This run uses the ASAP7 PDK with modified .lib files. The gates' delay, capacitance and power values were changed, so the results differ from those of the original ASAP7. The other PDK files (.lef, .gds, wire RC) are unchanged.

## config.mk

```make
export PLATFORM = asap7
export DESIGN_NAME = seven_seg_scan_ctrl_flat
export DESIGN_NICKNAME = d
export VERILOG_FILES = /design/src/rtl/seven_seg_scan_if.sv /design/src/rtl/seven_seg_scan_ctrl.sv /design/src/flat_wrapper.sv
export SDC_FILE = /design/constraint.sdc
export NUM_CORES = 1
export LEC_CHECK = 0
export BC_NLDM_LIB_FILES = /design/modified/asap7sc7p5t_AO_RVT_FF_nldm_211120.lib /design/modified/asap7sc7p5t_INVBUF_RVT_FF_nldm_220122.lib /design/modified/asap7sc7p5t_OA_RVT_FF_nldm_211120.lib /design/modified/asap7sc7p5t_SIMPLE_RVT_FF_nldm_211120.lib /design/modified/asap7sc7p5t_SEQ_RVT_FF_nldm_220123.lib
export BUFFER_PORTS_ARGS = -buffer_cell BUFx2_ASAP7_75t_R
export CORE_ASPECT_RATIO = 1.4
export CORE_MARGIN = 1
export CORE_UTILIZATION = 59
export CORNER = BC
export DETAILED_ROUTE_END_ITERATION = 7
export PLACE_DENSITY_LB_ADDON = 0.15
export SETUP_SLACK_MARGIN = 30.0
export SLEW_MARGIN = 20
export SYNTH_ARGS = -nofsm -noshare
export SYNTH_HDL_FRONTEND = slang
export SYNTH_SLANG_ARGS = --single-unit
```

## constraint.sdc

```tcl
# times in ps, capacitances in fF
create_clock -name clk -period 820 [get_ports clk]
set_input_delay 246 -clock clk [delete_from_list [all_inputs] [get_ports clk]]
set_output_delay 246 -clock clk [all_outputs]
set_load 1 [all_outputs]
```

## src/rtl/seven_seg_scan_if.sv

```systemverilog
// seven_seg_scan_if: display value/mask load bus and scan outputs of seven_seg_scan_ctrl
interface seven_seg_scan_if;
   logic [15:0] value;
   logic [3:0]  blank_mask;
   logic [3:0]  dp_mask;
   logic        load;
   logic [3:0]  hex_out;
   logic [3:0]  an;
   logic        dp_n;
   logic        load_ack;
   logic        frame_tick;
   modport master (output value, blank_mask, dp_mask, load, input hex_out, an, dp_n, load_ack, frame_tick);
   modport slave  (input value, blank_mask, dp_mask, load, output hex_out, an, dp_n, load_ack, frame_tick);
endinterface

```

## src/rtl/seven_seg_scan_ctrl.sv

```systemverilog
// seven_seg_scan_ctrl: 4-digit common-anode scan controller with ghost gap and frame-aligned commit.
// Define SEVEN_SEG_LZB_EN to compile in leading-zero blanking.
module seven_seg_scan_ctrl #(
   parameter int DIV   = 50000,
   parameter int GHOST = 500
) (
   input logic             clk,
   input logic             rst,
   seven_seg_scan_if.slave bus
);
   localparam int CW = $clog2(DIV);
   typedef enum logic {S_GHOST, S_DRIVE} slot_t;
   logic [CW-1:0] cnt;
   logic [1:0]    idx;
   logic          pend;
   logic [15:0]   pend_value, shown_value;
   logic [3:0]    pend_blank, pend_dp, shown_blank, shown_dp, lzb;
   slot_t         slot;
   logic          last, wrap, blanked;
   always_comb begin
      last = cnt == CW'(DIV - 1);
      wrap = last && (idx == 2'd3);
      slot = (cnt < CW'(GHOST)) ? S_GHOST : S_DRIVE;
      lzb  = '0;
`ifdef SEVEN_SEG_LZB_EN
      lzb[3] = shown_value[15:12] == 4'd0;
      lzb[2] = shown_value[15:8] == 8'd0;
      lzb[1] = shown_value[15:4] == 12'd0;
`endif
      blanked = shown_blank[idx] | lzb[idx];
   end
   always_ff @(posedge clk) begin
      if (rst) begin
         cnt            <= '0;
         idx            <= '0;
         pend           <= 1'b0;
         pend_value     <= '0;
         pend_blank     <= '0;
         pend_dp        <= '0;
         shown_value    <= '0;
         shown_blank    <= 4'hf;
         shown_dp       <= '0;
         bus.hex_out    <= '0;
         bus.an         <= 4'hf;
         bus.dp_n       <= 1'b1;
         bus.load_ack   <= 1'b0;
         bus.frame_tick <= 1'b0;
      end else begin
         cnt            <= last ? '0 : cnt + 1'b1;
         idx            <= last ? idx + 1'b1 : idx;
         bus.hex_out    <= shown_value[4*idx +: 4];
         bus.an         <= (slot == S_GHOST || blanked) ? 4'hf : ~(4'b0001 << idx);
         bus.dp_n       <= (slot == S_GHOST) || blanked || !shown_dp[idx];
         bus.frame_tick <= wrap;
         bus.load_ack   <= wrap && (pend || bus.load);
         // a load on the wrap cycle bypasses pending and commits at once
         if (wrap) begin
            pend <= 1'b0;
            if (bus.load) begin
               shown_value <= bus.value;
               shown_blank <= bus.blank_mask;
               shown_dp    <= bus.dp_mask;
            end else if (pend) begin
               shown_value <= pend_value;
               shown_blank <= pend_blank;
               shown_dp    <= pend_dp;
            end
         end else if (bus.load) begin
            pend       <= 1'b1;
            pend_value <= bus.value;
            pend_blank <= bus.blank_mask;
            pend_dp    <= bus.dp_mask;
         end
      end
   end
endmodule
```

## src/flat_wrapper.sv

```systemverilog
// flat-port wrapper written by rule: the top's interface ports become plain ports
module seven_seg_scan_ctrl_flat 
#(
   parameter int DIV   = 50000,
   parameter int GHOST = 500
)
  (clk, rst, bus_value, bus_blank_mask, bus_dp_mask, bus_load, bus_hex_out, bus_an, bus_dp_n, bus_load_ack, bus_frame_tick);
  seven_seg_scan_if bus_i ();
  input logic clk;
  input logic rst;
  input wire logic [$bits(bus_i.value)-1:0] bus_value;
  input wire logic [$bits(bus_i.blank_mask)-1:0] bus_blank_mask;
  input wire logic [$bits(bus_i.dp_mask)-1:0] bus_dp_mask;
  input wire logic [$bits(bus_i.load)-1:0] bus_load;
  output wire logic [$bits(bus_i.hex_out)-1:0] bus_hex_out;
  output wire logic [$bits(bus_i.an)-1:0] bus_an;
  output wire logic [$bits(bus_i.dp_n)-1:0] bus_dp_n;
  output wire logic [$bits(bus_i.load_ack)-1:0] bus_load_ack;
  output wire logic [$bits(bus_i.frame_tick)-1:0] bus_frame_tick;
  assign bus_i.value = bus_value;
  assign bus_i.blank_mask = bus_blank_mask;
  assign bus_i.dp_mask = bus_dp_mask;
  assign bus_i.load = bus_load;
  assign bus_hex_out = bus_i.hex_out;
  assign bus_an = bus_i.an;
  assign bus_dp_n = bus_i.dp_n;
  assign bus_load_ack = bus_i.load_ack;
  assign bus_frame_tick = bus_i.frame_tick;
  seven_seg_scan_ctrl #(.DIV(DIV), .GHOST(GHOST)) u_core (.clk(clk), .rst(rst), .bus(bus_i));
endmodule
```

## asap7_excerpts/config.mk

```make
# Excerpt of asap7/config.mk
# A value set with ?= is a default, which the design's own settings replace.
export DONT_USE_CELLS          = *x1p*_ASAP7* *xp*_ASAP7*
export DONT_USE_CELLS          += SDF* ICG*
export PLACE_DENSITY ?= 0.60
export MIN_ROUTING_LAYER       ?= M2
export MIN_CLK_ROUTING_LAYER   ?= M4
export MAX_ROUTING_LAYER       ?= M7
```

## asap7_excerpts/tech.lef

```lef
# Excerpt of asap7/lef/asap7_tech_1x_201209.lef
LAYER M1
  TYPE ROUTING ;
  DIRECTION VERTICAL ;
  PITCH 0.036 ;
  WIDTH 0.018 ;
END M1
LAYER M2
  TYPE ROUTING ;
  DIRECTION HORIZONTAL ;
  WIDTH 0.018 ;
  PITCH 0.045 0.036 ;
END M2
LAYER M3
  TYPE ROUTING ;
  DIRECTION VERTICAL ;
  PITCH 0.036 ;
  WIDTH 0.018 ;
END M3
LAYER M4
  TYPE ROUTING ;
  DIRECTION HORIZONTAL ;
  PITCH 0.048 ;
  WIDTH 0.024 ;
END M4
LAYER M5
  TYPE ROUTING ;
  DIRECTION VERTICAL ;
  PITCH 0.048 ;
  WIDTH 0.024 ;
END M5
LAYER M6
  TYPE ROUTING ;
  DIRECTION HORIZONTAL ;
  PITCH 0.064 ;
  WIDTH 0.032 ;
END M6
LAYER M7
  TYPE ROUTING ;
  DIRECTION VERTICAL ;
  PITCH 0.064 ;
  WIDTH 0.032 ;
  TYPE ROUTING ;
  DIRECTION VERTICAL ;
END M7
# Excerpt of asap7/lef/asap7sc7p5t_28_R_1x_220121a.lef
SITE asap7sc7p5t
  CLASS CORE ;
  SIZE 0.054 BY 0.270 ;
END asap7sc7p5t
```

## asap7_excerpts/setRC.tcl

```tcl
# Excerpt of asap7/setRC.tcl
# kohm/um and fF/um, for estimates until the routed wires are extracted.
set_layer_rc -layer M2 -resistance 4.62311E-02 -capacitance 1.84542E-01
set_layer_rc -layer M3 -resistance 3.63251E-02 -capacitance 1.53955E-01
set_layer_rc -layer M4 -resistance 2.03083E-02 -capacitance 1.89434E-01
set_layer_rc -layer M5 -resistance 1.93005E-02 -capacitance 1.71593E-01
set_layer_rc -layer M6 -resistance 1.18619E-02 -capacitance 1.76146E-01
set_layer_rc -layer M7 -resistance 1.25311E-02 -capacitance 1.47030E-01
set_wire_rc -signal -resistance 3.23151E-02 -capacitance 1.73323E-01
set_wire_rc -clock -resistance 5.13971E-02 -capacitance 1.44549E-01
```

## asap7_excerpts/modified/cells.lib

```liberty
/* Modified .lib (not the original ASAP7 values) */
/* Excerpt of the modified library that the flow read. Cells: for some kinds of gate, the type with
   the most total area after synthesis (run 1). It also covers part of the worst setup path after
   synthesis (run 1). Some of that path's arcs have their delay table, with only the index points
   near the path's slews and loads. Of an arc's conditions, only those that set its delay on the
   path are kept. Further tables are examples, with their first few index points only. All files
   have the units and conditions of the first. Other cells, attributes and tables are omitted. */
/* /design/modified/asap7sc7p5t_AO_RVT_FF_nldm_211120.lib (modified) */
library (asap7sc7p5t_AO_RVT_FF_nldm_211120) {
  delay_model : table_lookup;
  capacitive_load_unit (1,ff);
  leakage_power_unit : "1pW";
  time_unit : "1ps";
  voltage_unit : "1V";
  input_threshold_pct_fall : 50;
  input_threshold_pct_rise : 50;
  nom_voltage : 0.77;
  output_threshold_pct_fall : 50;
  output_threshold_pct_rise : 50;
  slew_lower_threshold_pct_fall : 10;
  slew_lower_threshold_pct_rise : 10;
  slew_upper_threshold_pct_fall : 90;
  slew_upper_threshold_pct_rise : 90;
  lu_table_template (delay_template_7x7_x1) {
    variable_1 : input_net_transition;
    variable_2 : total_output_net_capacitance;
  }
  power_lut_template (power_template_7x7_x1) {
    variable_1 : input_transition_time;
    variable_2 : total_output_net_capacitance;
  }
  cell (AO21x1_ASAP7_75t_R) {
    area : 0.08748;
    pin (Y) {
      direction : output;
      function : "(A1 * A2) + (B)";
      max_capacitance : 46.08;
      timing () {
        related_pin : "A1";
        timing_sense : positive_unate;
        timing_type : combinational;
        cell_fall (delay_template_7x7_x1) {
          index_1 ("10, 20, 40");
          index_2 ("2.88, 5.76");
          values ( \
            "24.3266, 32.0869", \
            "27.5761, 35.3425", \
            "32.4669, 40.3583" \
          );
        }
      }
    }
    pin (A1) {
      direction : input;
      capacitance : 0.483606;
      rise_capacitance : 0.483606;
      fall_capacitance : 0.477046;
    }
    pin (A2) {
      direction : input;
      capacitance : 0.494655;
      rise_capacitance : 0.494655;
      fall_capacitance : 0.494521;
    }
    pin (B) {
      direction : input;
      capacitance : 0.494881;
      rise_capacitance : 0.488918;
      fall_capacitance : 0.494881;
    }
  }
  cell (AOI221x1_ASAP7_75t_R) {
    area : 0.20412;
    leakage_power () {
      value : 53.2457;
    }
    pin (Y) {
      direction : output;
      function : "(!A1 * !B1 * !C) + (!A1 * !B2 * !C) + (!A2 * !B1 * !C) + (!A2 * !B2 * !C)";
      max_capacitance : 46.08;
      internal_power () {
        related_pin : "C";
        when : "(!A1 * !A2 * !B1 * !B2)";
        rise_power (power_template_7x7_x1) {
          index_1 ("5, 10, 20");
          index_2 ("0.72, 1.44");
          values ( \
            "0.4433, 0.448702", \
            "0.432468, 0.438054", \
            "0.431132, 0.435252" \
          );
        }
      }
    }
    pin (A1) {
      direction : input;
      capacitance : 0.761017;
      rise_capacitance : 0.74771;
      fall_capacitance : 0.761017;
    }
    pin (A2) {
      direction : input;
      capacitance : 0.725173;
      rise_capacitance : 0.717389;
      fall_capacitance : 0.725173;
    }
    pin (B1) {
      direction : input;
      capacitance : 0.762885;
      rise_capacitance : 0.750726;
      fall_capacitance : 0.762885;
    }
    pin (B2) {
      direction : input;
      capacitance : 0.731014;
      rise_capacitance : 0.723799;
      fall_capacitance : 0.731014;
    }
    pin (C) {
      direction : input;
      capacitance : 0.743606;
      rise_capacitance : 0.743606;
      fall_capacitance : 0.742689;
    }
  }
}
/* /design/modified/asap7sc7p5t_INVBUF_RVT_FF_nldm_220122.lib (modified) */
library (asap7sc7p5t_INVBUF_RVT_FF_nldm_211120) {
  lu_table_template (delay_template_7x7_x1) {
    variable_1 : input_net_transition;
    variable_2 : total_output_net_capacitance;
  }
  cell (BUFx2_ASAP7_75t_R) {
    area : 0.0729;
    leakage_power () {
      value : 60.0152;
    }
    pin (Y) {
      direction : output;
      function : "A";
      max_capacitance : 92.16;
      timing () {
        related_pin : "A";
        timing_sense : positive_unate;
        timing_type : combinational;
        cell_fall (delay_template_7x7_x1) {
          index_1 ("20, 40");
          index_2 ("5.76, 11.52");
          values ( \
            "25.135, 32.3086", \
            "30.3487, 37.6165" \
          );
        }
      }
    }
    pin (A) {
      direction : input;
      capacitance : 0.600124;
      rise_capacitance : 0.600124;
      fall_capacitance : 0.599774;
    }
  }
  cell (INVx1_ASAP7_75t_R) {
    area : 0.04374;
    leakage_power () {
      value : 24.4622;
    }
    pin (Y) {
      direction : output;
      function : "!A";
      max_capacitance : 46.08;
      timing () {
        related_pin : "A";
        timing_sense : negative_unate;
        timing_type : combinational;
        cell_fall (delay_template_7x7_x1) {
          index_1 ("5, 10, 20");
          index_2 ("1.44, 2.88");
          values ( \
            "10.1423, 15.4697", \
            "12.6194, 18.0778", \
            "16.1547, 22.8307" \
          );
        }
      }
    }
    pin (A) {
      direction : input;
      capacitance : 0.683716;
      rise_capacitance : 0.683678;
      fall_capacitance : 0.683716;
    }
  }
}
/* /design/modified/asap7sc7p5t_OA_RVT_FF_nldm_211120.lib (modified) */
library (asap7sc7p5t_OA_RVT_FF_nldm_211120) {
  lu_table_template (delay_template_7x7_x1) {
    variable_1 : input_net_transition;
    variable_2 : total_output_net_capacitance;
  }
  cell (OA21x2_ASAP7_75t_R) {
    area : 0.10206;
    leakage_power () {
      value : 94.7144;
    }
    pin (Y) {
      direction : output;
      function : "(A1 * B) + (A2 * B)";
      max_capacitance : 92.16;
    }
    pin (A1) {
      direction : input;
      capacitance : 0.51942;
      rise_capacitance : 0.512501;
      fall_capacitance : 0.51942;
    }
    pin (A2) {
      direction : input;
      capacitance : 0.544732;
      rise_capacitance : 0.544732;
      fall_capacitance : 0.544674;
    }
    pin (B) {
      direction : input;
      capacitance : 0.53451;
      rise_capacitance : 0.53451;
      fall_capacitance : 0.528572;
    }
  }
  cell (OAI21x1_ASAP7_75t_R) {
    area : 0.11664;
    pin (Y) {
      direction : output;
      function : "(!A1 * !A2) + (!B)";
      max_capacitance : 46.08;
      timing () {
        related_pin : "B";
        timing_sense : negative_unate;
        timing_type : combinational;
        when : "(!A1 * A2)";
        cell_rise (delay_template_7x7_x1) {
          index_1 ("10, 20");
          index_2 ("0.72, 1.44");
          values ( \
            "7.9631, 9.76695", \
            "10.3627, 12.8163" \
          );
        }
      }
    }
    pin (A1) {
      direction : input;
      capacitance : 1.04094;
      rise_capacitance : 1.04094;
      fall_capacitance : 1.02893;
    }
    pin (A2) {
      direction : input;
      capacitance : 0.906293;
      rise_capacitance : 0.905192;
      fall_capacitance : 0.906293;
    }
    pin (B) {
      direction : input;
      capacitance : 1.15827;
      rise_capacitance : 1.15775;
      fall_capacitance : 1.15827;
    }
  }
}
/* /design/modified/asap7sc7p5t_SIMPLE_RVT_FF_nldm_211120.lib (modified) */
library (asap7sc7p5t_SIMPLE_RVT_FF_nldm_250407) {
  lu_table_template (delay_template_7x7) {
    variable_1 : input_net_transition;
    variable_2 : total_output_net_capacitance;
  }
  power_lut_template (power_template_7x7) {
    variable_1 : input_transition_time;
    variable_2 : total_output_net_capacitance;
  }
  cell (AND2x2_ASAP7_75t_R) {
    area : 0.08748;
    cell_leakage_power : 57.5754;
    leakage_power () {
      value : 57.5754;
    }
    pin (Y) {
      direction : output;
      function : "(A * B)";
      max_capacitance : 92.16;
      timing () {
        related_pin : "A";
        timing_sense : positive_unate;
        timing_type : combinational;
        cell_rise (delay_template_7x7) {
          index_1 ("5, 10, 20");
          index_2 ("1.44, 2.88");
          values ( \
            "20.6703, 24.2097", \
            "22.05, 25.586", \
            "24.5123, 28.067" \
          );
        }
      }
    }
    pin (A) {
      direction : input;
      capacitance : 0.41849;
      rise_capacitance : 0.41849;
      fall_capacitance : 0.410135;
    }
    pin (B) {
      direction : input;
      capacitance : 0.426988;
      rise_capacitance : 0.426343;
      fall_capacitance : 0.426988;
    }
  }
  cell (NAND2x1_ASAP7_75t_R) {
    area : 0.08748;
    cell_leakage_power : 48.195;
    leakage_power () {
      value : 48.195;
    }
    pin (Y) {
      direction : output;
      function : "(!A) + (!B)";
      max_capacitance : 46.08;
      timing () {
        related_pin : "A";
        timing_sense : negative_unate;
        timing_type : combinational;
        cell_rise (delay_template_7x7) {
          index_1 ("5, 10");
          index_2 ("0.72, 1.44");
          values ( \
            "10.9345, 13.7577", \
            "13.2455, 16.0856" \
          );
        }
      }
      internal_power () {
        related_pin : "B";
        rise_power (power_template_7x7) {
          index_1 ("5, 10, 20");
          index_2 ("0.72, 1.44");
          values ( \
            "0.378128, 0.413417", \
            "0.344875, 0.375492", \
            "0.333119, 0.351435" \
          );
        }
      }
    }
    pin (A) {
      direction : input;
      capacitance : 0.884764;
      rise_capacitance : 0.884764;
      fall_capacitance : 0.857154;
    }
    pin (B) {
      direction : input;
      capacitance : 0.886051;
      rise_capacitance : 0.884731;
      fall_capacitance : 0.886051;
    }
  }
  cell (NOR2x1_ASAP7_75t_R) {
    area : 0.08748;
    cell_leakage_power : 31.6523;
    leakage_power () {
      value : 31.6523;
    }
    pin (Y) {
      direction : output;
      function : "(!A * !B)";
      max_capacitance : 46.08;
      timing () {
        related_pin : "A";
        timing_sense : negative_unate;
        timing_type : combinational;
        cell_rise (delay_template_7x7) {
          index_1 ("5, 10, 20");
          index_2 ("0.72, 1.44");
          values ( \
            "10.0221, 12.8124", \
            "11.8222, 14.7016", \
            "14.1415, 17.5745" \
          );
        }
      }
    }
    pin (A) {
      direction : input;
      capacitance : 0.882446;
      rise_capacitance : 0.852728;
      fall_capacitance : 0.882446;
    }
    pin (B) {
      direction : input;
      capacitance : 0.894394;
      rise_capacitance : 0.894394;
      fall_capacitance : 0.892806;
    }
  }
  cell (OR5x1_ASAP7_75t_R) {
    area : 0.11664;
    cell_leakage_power : 32.066;
    leakage_power () {
      value : 32.066;
    }
    pin (Y) {
      direction : output;
      function : "(A) + (B) + (C) + (D) + (E)";
      max_capacitance : 46.08;
      timing () {
        related_pin : "D";
        timing_sense : positive_unate;
        timing_type : combinational;
        cell_fall (delay_template_7x7) {
          index_1 ("5, 10, 20");
          index_2 ("0.72, 1.44, 2.88");
          values ( \
            "41.2505, 45.473, 52.3318", \
            "42.4919, 46.7168, 53.558", \
            "44.6908, 48.9155, 55.7529" \
          );
        }
      }
    }
    pin (A) {
      direction : input;
      capacitance : 0.385791;
      rise_capacitance : 0.385791;
      fall_capacitance : 0.384496;
    }
    pin (B) {
      direction : input;
      capacitance : 0.355285;
      rise_capacitance : 0.347537;
      fall_capacitance : 0.355285;
    }
    pin (C) {
      direction : input;
      capacitance : 0.353922;
      rise_capacitance : 0.345798;
      fall_capacitance : 0.353922;
    }
    pin (D) {
      direction : input;
      capacitance : 0.354198;
      rise_capacitance : 0.345443;
      fall_capacitance : 0.354198;
    }
    pin (E) {
      direction : input;
      capacitance : 0.381921;
      rise_capacitance : 0.372609;
      fall_capacitance : 0.381921;
    }
  }
  cell (XOR2x2_ASAP7_75t_R) {
    area : 0.16038;
    cell_leakage_power : 113.558;
    leakage_power () {
      value : 113.558;
    }
    pin (Y) {
      direction : output;
      function : "(A * !B) + (!A * B)";
      max_capacitance : 92.16;
      timing () {
        related_pin : "A";
        timing_sense : non_unate;
        timing_type : combinational;
        cell_rise (delay_template_7x7) {
          index_1 ("5, 10");
          index_2 ("1.44, 2.88, 5.76");
          values ( \
            "26.2874, 29.2294, 34.2376", \
            "27.9572, 30.9039, 35.9111" \
          );
        }
      }
    }
    pin (A) {
      direction : input;
      capacitance : 0.677162;
      rise_capacitance : 0.624729;
      fall_capacitance : 0.677162;
    }
    pin (B) {
      direction : input;
      capacitance : 0.735583;
      rise_capacitance : 0.735583;
      fall_capacitance : 0.731136;
    }
  }
}
/* /design/modified/asap7sc7p5t_SEQ_RVT_FF_nldm_220123.lib (modified) */
library (asap7sc7p5t_SEQ_RVT_FF_nldm_220123) {
  lu_table_template (delay_template_7x7) {
    variable_1 : input_net_transition;
    variable_2 : total_output_net_capacitance;
  }
  power_lut_template (passive_power_template_7x1) {
    variable_1 : input_transition_time;
  }
  cell (DFFHQNx1_ASAP7_75t_R) {
    area : 0.2916;
    leakage_power () {
      value : 155.219;
    }
    pin (QN) {
      direction : output;
      function : "IQN";
      max_capacitance : 46.08;
      timing () {
        related_pin : "CLK";
        timing_sense : non_unate;
        timing_type : rising_edge;
        cell_rise (delay_template_7x7) {
          index_1 ("5, 10, 20");
          index_2 ("0.72, 1.44, 2.88");
          values ( \
            "57.7209, 63.4174, 72.7313", \
            "60.4105, 66.039, 75.3635", \
            "64.7948, 70.4947, 79.8069" \
          );
        }
      }
    }
    pin (CLK) {
      direction : input;
      capacitance : 0.407168;
      rise_capacitance : 0.40361;
      fall_capacitance : 0.407168;
      internal_power () {
        when : "(!D * !QN)";
        fall_power (passive_power_template_7x1) {
          index_1 ("5, 10");
          values ( \
            "0.759136, 0.753008" \
          );
        }
      }
    }
    pin (D) {
      direction : input;
      capacitance : 0.484653;
      rise_capacitance : 0.484653;
      fall_capacitance : 0.48302;
    }
    ff (IQN,IQNN) {
      clocked_on : "CLK";
      next_state : "!D";
    }
  }
}
```

(results with the modified .lib)
Word-level counts from Yosys, hierarchy flattened

Cells that the tools add are included.

Divide/modulo/power cells: 0
Eq/ne operators: 2
Bitwise gates (word level): 3
Reduce and logical (&&, ||, !) cells: 12
Muxes and demuxes: 12
$mul: 0
Shifts and indexed selects: 2
Add/subtract/negate cells: 2
$lt $le $gt $ge: 2

Operator list:

| operator              | count |
|---|---|
| $mux 16               | 2 |
| $add 16x1->16 const B | 1 |
| $eq 16x16->1 const B  | 1 |
| $lt 16x9->1 const B   | 1 |
| $mux 4                | 4 |
| $shiftx 16x5->4       | 1 |
| $bmux 1 s2            | 3 |
| $reduce_or 2->1       | 3 |
| $not 4->4             | 1 |
| $reduce_and 2->1      | 2 |
| $shl 1x2->4 const A   | 1 |
| $logic_or 1x1->1      | 3 |
| $lt 2x3->1 const B    | 1 |
| $mux 1                | 3 |
| $add 2x1->2 const B   | 1 |
| $eq 2x2->1 const B    | 1 |
| $logic_and 1x1->1     | 2 |
| $reduce_bool 2->1     | 1 |
| $logic_not 1->1       | 1 |
| $not 1->1             | 1 |
| $or 1x1->1            | 1 |

Memories kept: 0
Bits in latches: 0
Output and inout bits: 11
ROM bits: 0
Bits in writable memories: 0
Register bits: 78

Longest topological paths before layout

Gate-level depths: netlist (run 1).

Depth after elaboration: 5
Depth in mapped cells: 7
Depth with buffers taken out: 4

Least setup slack after synthesis (run 1)

OpenSTA, ideal clock, no wires.

Path kind: input to register
Start point: input bus_load
End point: register u_core.shown_dp[0]
Data arrival time: 373.1 ps
Path buffers: 1
Setup time: 22.6 ps
Slack: 424.4 ps
Required time: 797.4 ps
Stages on the path: 5
Cell sequence: INVx1 > AO21x1 > BUFx2 > OR5x1 > OAI21x1

Longest elaborated chain between the ends: 2
Elaborated cells on any way between the ends: 3
Classes of those cells: 1 x mux; 2 x reduce/logical

Ends and longest elaborated chain:

| element                            | RTL line                  | text |
|---|---|---|
| start: declaration                 | flat_wrapper.sv:14        | `input wire logic [$bits(bus_i.load)-1:0] bus_load;` |
| $reduce_bool 2->1 (no source line) | --                        |  |
| $reduce_and 2->1 (no source line)  | --                        |  |
| end signal: assignment             | seven_seg_scan_ctrl.sv:62 | `shown_dp <= bus.dp_mask;` |
| end signal: assignment             | seven_seg_scan_ctrl.sv:66 | `shown_dp <= pend_dp;` |
| end: declaration                   | seven_seg_scan_ctrl.sv:17 | `logic [3:0] pend_blank, pend_dp, shown_blank, shown_dp, lzb;` |

Parallel ways exist; a longest one is shown, timed or not.
A chain may end at the register's enable or synchronous reset.

Worst setup path in the final report (run 1)

Start point: input bus_load
End point: register u_core.shown_value[13]

Longest elaborated chain between the ends: 2
Elaborated cells on any way between the ends: 3
Classes of those cells: 1 x mux; 2 x reduce/logical

Ends and longest elaborated chain:

| element                            | RTL line                  | text |
|---|---|---|
| $reduce_bool 2->1 (no source line) | --                        |  |
| $reduce_and 2->1 (no source line)  | --                        |  |
| end signal: assignment             | seven_seg_scan_ctrl.sv:60 | `shown_value <= bus.value;` |
| end signal: assignment             | seven_seg_scan_ctrl.sv:64 | `shown_value <= pend_value;` |
| end: declaration                   | seven_seg_scan_ctrl.sv:16 | `logic [15:0] pend_value, shown_value;` |

Parallel ways exist; a longest one is shown, timed or not.

Use of the excerpt's cells after synthesis (run 1)

Instances and area:

| cell                          | count | total area (sq um) |
|---|---|---|
| DFFHQNx1                      | 78    | 22.745 |
| AOI221x1                      | 24    | 4.899 |
| NAND2x1                       | 37    | 3.237 |
| OA21x2                        | 31    | 3.164 |
| OAI21x1                       | 26    | 3.033 |
| BUFx2                         | 35    | 2.552 |
| NOR2x1                        | 27    | 2.362 |
| OR5x1                         | 20    | 2.333 |
| INVx1                         | 33    | 1.443 |
| AND2x2                        | 14    | 1.225 |
| XOR2x2                        | 4     | 0.642 |
| AO21x1                        | 3     | 0.262 |
| types not in the excerpt (19) | 96    | 11.081 |
| total                         | 428   | 58.976 |

Slew, load and delay along the worst setup path after synthesis (run 1)

OpenSTA, ideal clock, no wires.

Path kind: input to register
Input arrival: 246.0 ps

Arcs:

| cell    | pins  | transitions | input slew (ps) | load (fF) | arc delay (ps) | arrival at the output (ps) |
|---|---|---|---|---|---|---|
| INVx1   | A->Y  | rise->fall  | 0.0             | 2.26      | 10.6           | 256.6 |
| AO21x1  | A1->Y | fall->fall  | 18.7            | 4.75      | 32.2           | 288.8 |
| BUFx2   | A->Y  | fall->fall  | 29.7            | 6.01      | 28.0           | 316.8 |
| OR5x1   | D->Y  | fall->fall  | 19.1            | 1.16      | 47.1           | 363.9 |
| OAI21x1 | B->Y  | fall->rise  | 18.3            | 0.48      | 9.2            | 373.1 |

Data arrival time: 373.1 ps
Required time: 797.4 ps
Slack: 424.4 ps

(results with the modified .lib)
==> results of run 1 <==
[cells by family (layout without fill, tap and decap cells)]
family / after synthesis / count (layout)
and+or+nand+nor: 159 / 159
DFF: 78 / 78
buffers and inverters: 76 / 88
xor gates and xnor gates: 4 / 4
AOI/OAI and AO/OA: 111 / 111
[cell type report]
type	count	area [µm²]
inverters	33	1.44
well taps	86	2.51
fillers	537	34.2
clock buffers	16	1.88
multi-input cells	274	31.5
repair buffers	39	2.87
flip-flops and latches	78	22.7
[layout by cell type (no fill, tap or decap), types with 2 or more instances in the layout]
cell and instances:
NOR3x1 3, BUFx3 2, OA21x2 31, DFFHQNx1 78, OR5x1 20, INVx1 33, BUFx4f 2, AOI221x1 24
BUFx2 39, AOI21x1 4, BUFx4 9, OAI21x1 26, XOR2x2 4, OA31x2 5, OA211x2 15, OR3x1 8
NAND2x1 37, AND2x2 14, OR4x1 8, AND3x1 10, AO21x1 3, OR2x2 26, BUFx12 2, NOR2x1 27
[layer usage]
| layer | vias up | wire length, µm | global-route usage [%] |
|---|---|---|---|
| M1 | 1513 | - | - |
| M2 | 1971 | 363 | 16.5 |
| M3 | 101 | 484 | 17.0 |
| M4 | 32 | 49 | 2.62 |
| M5 | 0 | 33 | 3.45 |
| M6 | 0 | 0 | 0 |
| M7 | - | 0 | 0 |
[worst max-delay path, cell delays in order]
cell and delay (ps):
BUFx2 49, INVx1 34, AO21x1 63, NOR3x2 105
OAI21x1 39
[through the flow]
step / setup slack, ps / instance area, µm² / util (%)
floorplan: 424 / 59.0 / -
global placement: 262 / 61.1 / 62.9
detailed placement: 254 / 61.1 / 62.9
CTS: 299 / 63.0 / 64.8
global route: 283 / 63.0 / 64.8
finish: 293 / 63.0 / 64.8
[flip-flops by register name, indices dropped and copies added, names as in the netlist]
name                   cells
u_core.bus.an              4
u_core.bus.hex_out         4
u_core.cnt                16
u_core.pend_dp             4
u_core.bus.dp_n            1
u_core.shown_dp            4
u_core.idx                 2
u_core.pend                1
u_core.shown_value        16
u_core.pend_blank          4
u_core.bus.frame_tick      1
u_core.pend_value         16
u_core.shown_blank         4
u_core.bus.load_ack        1
[final timing paths]
kind,cells after the start,slack [ps],endpoint,from
min,1,59,u_core.pend_blank[2],u_core.pend_blank[2]
max reg2reg,4,398,u_core.shown_value[13],u_core.cnt[2]
max,5,293,u_core.shown_value[13],bus_load
min reg2reg,1,59,u_core.pend_blank[2],u_core.pend_blank[2]
[power groups by stage]
stage          logic, µW  clock network (µW)  registers [µW]
6_report            24.0                 108             155
5_1_grt             25.2                 114             155
4_1_cts             24.1                 109             155
3_5_place_dp        24.0                   0             160
3_3_place_gp        23.7                   0             160
2_1_floorplan       19.2                   0             160
==> metrics, run 1 <==
power per cell area between 4000 and 5000 nW/µm²; Clock Tree Buf Depth 2; Async S/R FF share, synth 0%; Ant. Diodes 0; area growth from synthesis to layout 6.75%; IO Count 38; CTS Sinks between 70 and 80; sequential-to-total area share from yosys stat between 30% and 40%; RSZ-0062 raised after global routing false; fin cells ~530; complex-gate fraction of the synthesized area between 20 and 30%; Tightest Hold Check Type reg -> reg; Leakage Power approximately 0.029 µW; post-synthesis xor/xnor area fraction 1.09%; syn_area_per_cell between 0.1 and 0.15 µm²; combinational family with the most area after synthesis simple AND/OR/NAND/NOR gates; Net Sw Frac between 10% and 20%; final worst path period share ~64%; Routed Antenna Nets 0; IO Port Bufs 37; Avg Vias per Cell 6.88; first-pass GRT wire length 1540 µm; synth top area cells DFFHQNx1 (39%), AOI221x1 (8.3%), NAND2x1 (5.5%); Cell Int Power around 230 µW; drt wl/cell between 1.5 and 2 µm; Crit path arrival time roughly 550 ps; Global Route Usage Sum around 8%; #FFs+latches synth 78; Clock Power Share 37.6%; # setup viols final 0; H-tree depth 3; combinational share of power 8.4%; Setup crit start kind primary input; Root Driver BUFx4; Mapped Cells roughly 430; hold slack 58.6 ps; vias in the first global route 3490; die area approximately 140 µm²; Max FO, Critical Path 42; Worst-Margin Slew about 190 ps; TritonCTS Buffers 9; chip width approximately 10 µm; Initial Util about three fifths; Synth cell types 31; clock skew 3.06 ps; ys flop type DFFHQNx1; Post-Syn Area between 50 and 60 µm²; Slew Limit Headroom just under 40%; grt ovf 0; peak supply drop around 1.4 mV; DR vias between 3000 and 4000; largest net degree at the start of global routing 70; setup_tns 0 ps; Ys Warns 1; Reg power frac between 50% and 60%; FP Rows 43; Die Ht between 10 and 15 µm; worst path required time around 850 ps; share of the synthesized area in the top cell type 38.6%; CTS tree built; outcome finished, final reports clean; count leader, synth DFFHQNx1; first-pass detailed-route iteration total 4; clock slew at reported path FFs 16 ps; Simple-Gate Fraction of Synth Area 26.4%; CTS Hold Buffers Added 0; Highest Clock Rate 1900 MHz; minimum clock period approximately 530 ps; layout cell share with drive strength beyond 1 between 30% and 40%; DP Cell Count 510; Clock Latency Late Sink approximately 49 ps; top cell type by total area after synthesis DFFHQNx1; Max-cap violations 0; adder-cell share of the synthesized area 0%; P_sw between 50 and 60 µW; nets@finish 462; DRC 0; initial DRC count 79; Post CTS Setup Buffer Count 0; DP Wirelength between 600 and 700 µm; final wirelength just over 900 µm; Worst setup EP type flip-flop; CP Class in -> reg; count of final hold-check violations 0; # resized after CTS 0; top cells by count, synth DFFHQNx1 (78), NAND2x1 (37), BUFx2 (35); Design Power 287 µW; syn_nets approximately 460; core area ~97 µm²; global placement routability congestion between 0.5 and 0.6; final-report max-slew violation count 0
(Power assumes the default switching activity.)
==> run 2: changes to the inputs <==
--- a/config.mk
+++ b/config.mk
@@ -5,6 +5,7 @@
 export SDC_FILE = /design/constraint.sdc
 export NUM_CORES = 1
 export LEC_CHECK = 0
+export ABC_AREA = 1
 export BC_NLDM_LIB_FILES = /design/modified/asap7sc7p5t_AO_RVT_FF_nldm_211120.lib /design/modified/asap7sc7p5t_INVBUF_RVT_FF_nldm_220122.lib /design/modified/asap7sc7p5t_OA_RVT_FF_nldm_211120.lib /design/modified/asap7sc7p5t_SIMPLE_RVT_FF_nldm_211120.lib /design/modified/asap7sc7p5t_SEQ_RVT_FF_nldm_220123.lib
 export BUFFER_PORTS_ARGS = -buffer_cell BUFx2_ASAP7_75t_R
 export CORE_ASPECT_RATIO = 1.4
==> constraint.sdc (replaced) <==
# times in ps, capacitances in fF
create_clock -name clk -period 510 [get_ports clk]
set_input_delay 153 -clock clk [delete_from_list [all_inputs] [get_ports clk]]
set_output_delay 153 -clock clk [all_outputs]
set_load 1 [all_outputs]
(results with the modified .lib)
==> metrics, run 2 <==
top cells by count, synth DFFHQNx1 (78), INVx1 (74), AOI21x1 (59); clock skew 2.85 ps (-0.206 ps); largest net degree at the start of global routing 72 (+2.9%); syn_nets 501 (+10%); Max-cap violations 0 (unchanged); Routed Antenna Nets 0 (unchanged); Ys Warns 1 (unchanged); Hold Crit Depth 2 (+1); DR WL M4 46 µm (-6.1%); Reg power frac 56.3% (+2.3 points); power per cell area 6650 nW/µm² (+46%); FF/Latch Area 22.7 µm² (unchanged); Slew Limit Headroom 44.0% (+4.3 points); Worst-Margin Slew 179 ps (-13.9 ps); FP Rows 44 (+2.3%); clock slew at reported path FFs 16 ps (about the same); commonest non-fill, non-tap cell in the layout DFFHQNx1; DP Cell Count 578 (+13%); Die Ht 14.0 µm (+1.3%); core area 101 µm² (+4.3%); sequential-to-total area share from yosys stat 37.5% (-1.1 points); Net Sw Frac 21.5% (+2.7 points); Tightest Hold Check Type reg -> reg; worst reg2reg path depth 6 (+2); most frequent cells in the layout DFFHQNx1 (78), INVx1 (74), AOI21x1 (59); Post-Syn Area 60.7 µm² (+3.0%); peak supply drop 1.72 mV (+20%); final wirelength 886 µm (-4.8%); initial DRC count 75 (-5.1%); Post CTS Setup Buffer Count 0 (unchanged); DR vias 3738 (+3.3%); combinational share of power 10.9% (+2.5 points); Ant. Diodes 0 (unchanged); Cell Int Power 345 µW (+48%); Routed M2 length 335 µm (-7.7%); setup_tns 0 ps (unchanged); fin cells 594 (+13%); Crit path arrival time 413 ps (-141 ps); vias in the first global route 3767 (+7.9%); Avg Vias per Cell 6.29 (-8.5%); top cell type by total area after synthesis DFFHQNx1; # resized after CTS 0 (unchanged); grt ovf 0 (unchanged); CP Class reg -> reg; Clock Latency Late Sink 48 ps (about the same); Global Route Usage Sum 8.00% (-0.12 points); count of final hold-check violations 0 (unchanged); CTS Hold Buffers Added 0 (unchanged); Worst setup EP type flip-flop; Async S/R FF share, synth 0% (unchanged); first-pass detailed-route iteration total 3 (-1); Initial Util 59.9% (-0.78 points); final-report max-slew violation count 0 (unchanged); Mapped Cells 474 (+11%); first-pass GRT wire length 1550 µm (+0.98%); Synth cell types 25 (-19%); global placement routability congestion 0.521 (-4.9%); synth top area cells DFFHQNx1 (37%), AOI21x1 (11%), NAND3x1 (8.7%); HP Start u_core.shown_dp[1]; Max FO, Critical Path 71 (+69%); Multi-input gate area 32.5 µm² (+3.0%); r2r setup slk 124 ps (-274 ps); nets@finish 528 (+14%); chip width 10.6 µm (+1.2%); area growth from synthesis to layout 8.86%; minimum clock period slightly below 400 ps; IO Count 38 (unchanged); final worst path period share between 70 and 80%; DP Wirelength 647 µm (+1.3%); die area 148 µm² (+2.5%); Worst R2R End u_core.shown_value[8]; Clock Power Share 32.8% (-4.8 points); M3 wire len 473 µm (-2.3%); P_sw 94.6 µW (+75%); syn_area_per_cell 0.128 µm² (-7.0%); RSZ-0062 raised after global routing false; share of the synthesized area in the top cell type 37.5% (-1.1 points); DRC 0 (unchanged); #FFs+latches synth 78 (unchanged); worst path required time 537 ps (-309 ps); hold slack 66.1 ps (+7.49 ps); drt wl/cell 1.49 µm (-16%); TritonCTS Buffers 9 (unchanged); Hold EP u_core.shown_dp[1]; layout cell share with drive strength beyond 1 16.6% (-19 points); CTS tree built; Setup crit start kind flip-flop; count leader, synth DFFHQNx1; # setup viols final 0 (unchanged); Leakage Power 0.0313 µW (+7.2%); H-tree depth 3 (unchanged); Root Driver BUFx4; IO Port Bufs 37 (unchanged); DR top layer M5; ys flop type DFFHQNx1; outcome finished, final reports clean; Highest Clock Rate between 2000 and 3000 MHz; largest registers u_core.cnt x16, u_core.pend_value x16, u_core.shown_value x16; CTS Sinks 78 (unchanged); Fillers 572 (+6.5%); FF-to-FF Start u_core.idx[0]; Clock Tree Buf Depth 2 (unchanged)
==> run 2: changes by cell type in the layout (fill, tap and decap cells not counted), sizes merged, moves of 9 or more <==
cell,before,now
AND2,14,5
AO21,3,50
AO22,0,10
AOI21,4,59
AOI221,24,1
INV,33,76
NAND3,2,33
NOR2,27,39
OA21,31,4
OA211,15,0
OR2,26,0
OR5,20,0
==> run 2: power by group through the flow <==
stage          Clock, µW  Combinational [µW]  Sequential (µW)
6_report             144                48.0              248
5_1_grt              152                50.3              248
4_1_cts              146                48.1              248
3_5_place_dp           0                48.1              256
3_3_place_gp           0                47.3              256
2_1_floorplan          0                39.6              256
==> run 2: routing by layer <==
metal  vias to the layer above  track usage (%)
M1                        1598                -
M2                        2001             16.0
M3                         107             17.2
M4                          32             2.42
M5                           0             3.18
M6                           0                0
M7                           -                0
==> run 2: worst max path at each step <==
stage                              from                    end  slack (ps)
after floorplan                bus_load  u_core.shown_blank[0]         195
after global placement         bus_load  u_core.pend_value[12]         133
after detailed placement  u_core.idx[0]  u_core.shown_value[8]         135
after CTS                 u_core.idx[0]  u_core.shown_value[8]         133
after global routing      u_core.idx[0]  u_core.shown_value[8]         113
final                     u_core.idx[0]  u_core.shown_value[8]         124
==> run 2: final cells by class <==
class                   count  share of cell area, %
inverters                  76                   5.14
flip-flops and latches     78                   34.4
multi-input cells         292                   49.1
well taps                  88                   3.88
clock buffers              16                   2.29
repair buffers             44                   5.18
==> run 2: critical path, cell delays in order, from the launching register on <==
cell and delay (ps):
DFFHQNx1 89, NOR2x1 65, INVx1 41, NOR3x2 27, BUFx3 62, AO21x1 43
AOI21x1 10
==> run 2: through the flow <==
| stage | power (µW) | setup slack [ps] | utilization (%) | area, µm² |
|---|---|---|---|---|
| 2_1_floorplan | 295 | 195 | - | 60.7 |
| 3_3_place_gp | 303 | 133 | 63.4 | 64.3 |
| 3_5_place_dp | 304 | 135 | 63.7 | 64.6 |
| 6_report | 440 | 124 | 65.2 | 66.1 |
| 4_1_cts | 441 | 133 | 65.2 | 66.1 |
| 5_1_grt | 450 | 113 | 65.2 | 66.1 |
==> run 2: logic make-up (layout without fill, tap and decap cells) <==
logic type | after synthesis | after routing | share of synthesized area, %
DFF | 78 | 78 | 37.5
xor gates and xnor gates | 2 | 2 | 0.528
AOI/OAI and AO/OA | 155 | 155 | 28.0
buffers and inverters | 104 | 136 | 9.20
and+or+nand+nor | 135 | 135 | 24.8
==> run 3: changes to the inputs <==
--- a/config.mk
+++ b/config.mk
@@ -10,7 +10,7 @@
 export BUFFER_PORTS_ARGS = -buffer_cell BUFx2_ASAP7_75t_R
 export CORE_ASPECT_RATIO = 1.4
 export CORE_MARGIN = 1
-export CORE_UTILIZATION = 59
+export CORE_UTILIZATION = 54
 export CORNER = BC
 export DETAILED_ROUTE_END_ITERATION = 7
 export PLACE_DENSITY_LB_ADDON = 0.15
==> constraint.sdc (replaced) <==
# times in ps, capacitances in fF
create_clock -name clk -period 351 [get_ports clk]
set_input_delay 105.3 -clock clk [delete_from_list [all_inputs] [get_ports clk]]
set_output_delay 105.3 -clock clk [all_outputs]
set_load 1 [all_outputs]
(results with the modified .lib)
==> metrics, run 3 (synthesis results as in run 2) <==
TritonCTS Buffers 9 (unchanged); Clock Power Share 35.7% (+2.9 points); Crit path arrival time 342 ps (-70 ps); largest registers u_core.cnt x16, u_core.pend_value x16, u_core.shown_value x16; CTS Sinks 78 (unchanged); P_sw 145 µW (+54%); Root Driver BUFx4; most frequent cells in the layout DFFHQNx1 (78), INVx1 (74), AOI21x1 (59); DR vias 3779 (+1.1%); clock slew at reported path FFs 17 ps (about the same); Routed Antenna Nets 0 (unchanged); worst path required time 379 ps (-158 ps); first-pass detailed-route iteration total 2 (-1); drt wl/cell 1.55 µm (+4.2%); final wirelength 943 µm (+6.4%); Slew Limit Headroom 69.9% (+26 points); Highest Clock Rate 3180 MHz (+23%); CP Class reg -> reg; Cell Int Power 523 µW (+51%); Avg Vias per Cell 6.23 (-1.1%); first-pass GRT wire length 1580 µm (+1.9%); count of final hold-check violations 0 (unchanged); combinational share of power 10.5% (-0.4 points); worst reg2reg path depth 8 (+2); FP Rows 46 (+4.5%); dpl cell area 64.9 µm² (+0.41%); final-report max-slew violation count 0 (unchanged); cell area after layout 67.4 µm² (+2.0%); Clock Latency Late Sink 48 ps (about the same); H-tree depth 3 (unchanged); IO Count 38 (unchanged); r2r setup slk 36 ps (-88 ps); largest net degree at the start of global routing 72 (unchanged); global placement routability congestion 0.532 (+2.1%); RSZ-0062 raised after global routing false; setup_tns 0 ps (unchanged); CP startpoint u_core.cnt[0]; CTS tree built; fin util 60.9% (-4.3 points); DP Cell Count 583 (+0.87%); FF-to-FF Start u_core.cnt[0]; chip width 11.0 µm (+3.7%); Max-cap violations 0 (unchanged); Max FO, Critical Path 71 (unchanged); vias in the first global route 3633 (-3.6%); crit-path cells NOR2x2 -> NAND2x2 -> NOR2x2 -> NAND2x2 -> NOR3x2 -> BUFx12f -> AO21x1 -> AOI21x1; Top delay family on crit path simple AND/OR/NAND/NOR gates; Reg power frac 53.8% (-2.5 points); # setup viols final 0 (unchanged); DP Wirelength 677 µm (+4.7%); initial DRC count 87 (+16%); DRC 0 (unchanged); Setup crit start kind flip-flop; Buf/Inv on CP 1 (-1); Initial Util 54.9% (-5.0 points); M3 wire len 502 µm (+6.1%); clock skew 2.57 ps (-0.281 ps); CTS Hold Buffers Added 0 (unchanged); Post-Place Worst Slack 28.5 ps (-106 ps); layout cell share with drive strength beyond 1 18.1% (+1.5 points); DR WL M4 53 µm (+15%); Worst R2R End u_core.shown_value[15]; Die Ht 14.5 µm (+3.9%); Leakage Power 0.0326 µW (+3.9%); Tightest Hold Check Type reg -> reg; IO Port Bufs 37 (unchanged); power per cell area 9910 nW/µm² (+49%); Clock Tree Buf Depth 2 (unchanged); Worst setup EP type flip-flop; Net Sw Frac 21.8% (+0.26 points); Worst-Margin Slew 96.4 ps (-82.8 ps); Worst Setup EP u_core.shown_value[15]; die area 159 µm² (+7.7%); outcome finished, final reports clean; Routed M2 length 363 µm (+8.4%); CP max stage delay 80 ps (-10 ps); grt ovf 0 (unchanged); nets@finish 537 (+1.7%); area growth from synthesis to layout 11.0%; slowest stage cell, crit path DFFHQNx1; Global Route Usage Sum 7.58% (-0.43 points); fin cells 607 (+2.2%); Crit path depth 8 (+2); DR top layer M5; peak supply drop 2.47 mV (+44%); minimum clock period 315 ps (-71.1 ps); core area 111 µm² (+9.2%); final worst setup slack 36.4 ps (-87.9 ps); commonest non-fill, non-tap cell in the layout DFFHQNx1; final worst path period share 89.6% (+14 points); Ant. Diodes 0 (unchanged)
==> run 3: how the worst min path moves through the flow <==
stage                           startpoint                     end  slack (ps)  cells past startpoint
detailed placement   u_core.shown_value[1]   u_core.shown_value[1]          66                      2
finish              u_core.shown_value[12]  u_core.shown_value[12]          66                      2
global route                bus_dp_mask[0]       u_core.pend_dp[0]          64                      3
global placement     u_core.shown_value[4]   u_core.shown_value[4]          65                      2
floorplan                      u_core.pend             u_core.pend          63                      1
CTS                  u_core.shown_value[1]   u_core.shown_value[1]          66                      2
==> run 3: power groups by stage <==
stage / Sequential [µW] / Clock, µW / Combinational, µW
floorplan: 371 / 0 / 57.5
global placement: 372 / 0 / 69.0
detailed placement: 372 / 0 / 69.7
CTS: 359 / 242 / 70.2
global route: 359 / 251 / 74.1
finish: 359 / 239 / 70.5
==> run 3: what timing repair did <==
item,in CTS,in global routing
resized for setup,2,1
setup endpoints to repair,46,49
setup buffers,4,4
pin swaps,2,4
endpoints found under the hold margin,0,0
==> run 3: final cells by class <==
cell class / instances / area, µm²
Clock inverter: 2 / 0.146
Fill cell: 605 / 43.2
Clock buffer: 14 / 1.62
Timing Repair Buffer: 53 / 4.39
Sequential cell: 78 / 22.7
Inverter: 76 / 3.40
Multi-Input combinational cell: 292 / 32.5
Tap cell: 92 / 2.68
==> run 3: worst register-to-register path, stage delays in order (launching register included) <==
cell      delay, ps
DFFHQNx1         80
NOR2x2           25
NAND2x2          23
NOR2x2           21
NAND2x2          29
NOR3x2           24
BUFx12f          25
AO21x1           57
AOI21x1          10
==> run 3: routing by layer <==
layer	GRT usage (%)	vias to the layer above
M3	16.2	111
M4	2.35	22
M5	2.59	0
M7	0	-
M1	-	1615
M6	0	0
M2	15.4	2031
==> run 3: through the flow <==
| stage | hold WS [ps] | power, µW |
|---|---|---|
| CTS | 66.1 | 671 |
| global route | 64.5 | 684 |
| detailed placement | 65.6 | 442 |
| floorplan | 63.4 | 429 |
| global placement | 65.4 | 441 |
| finish | 66.2 | 668 |
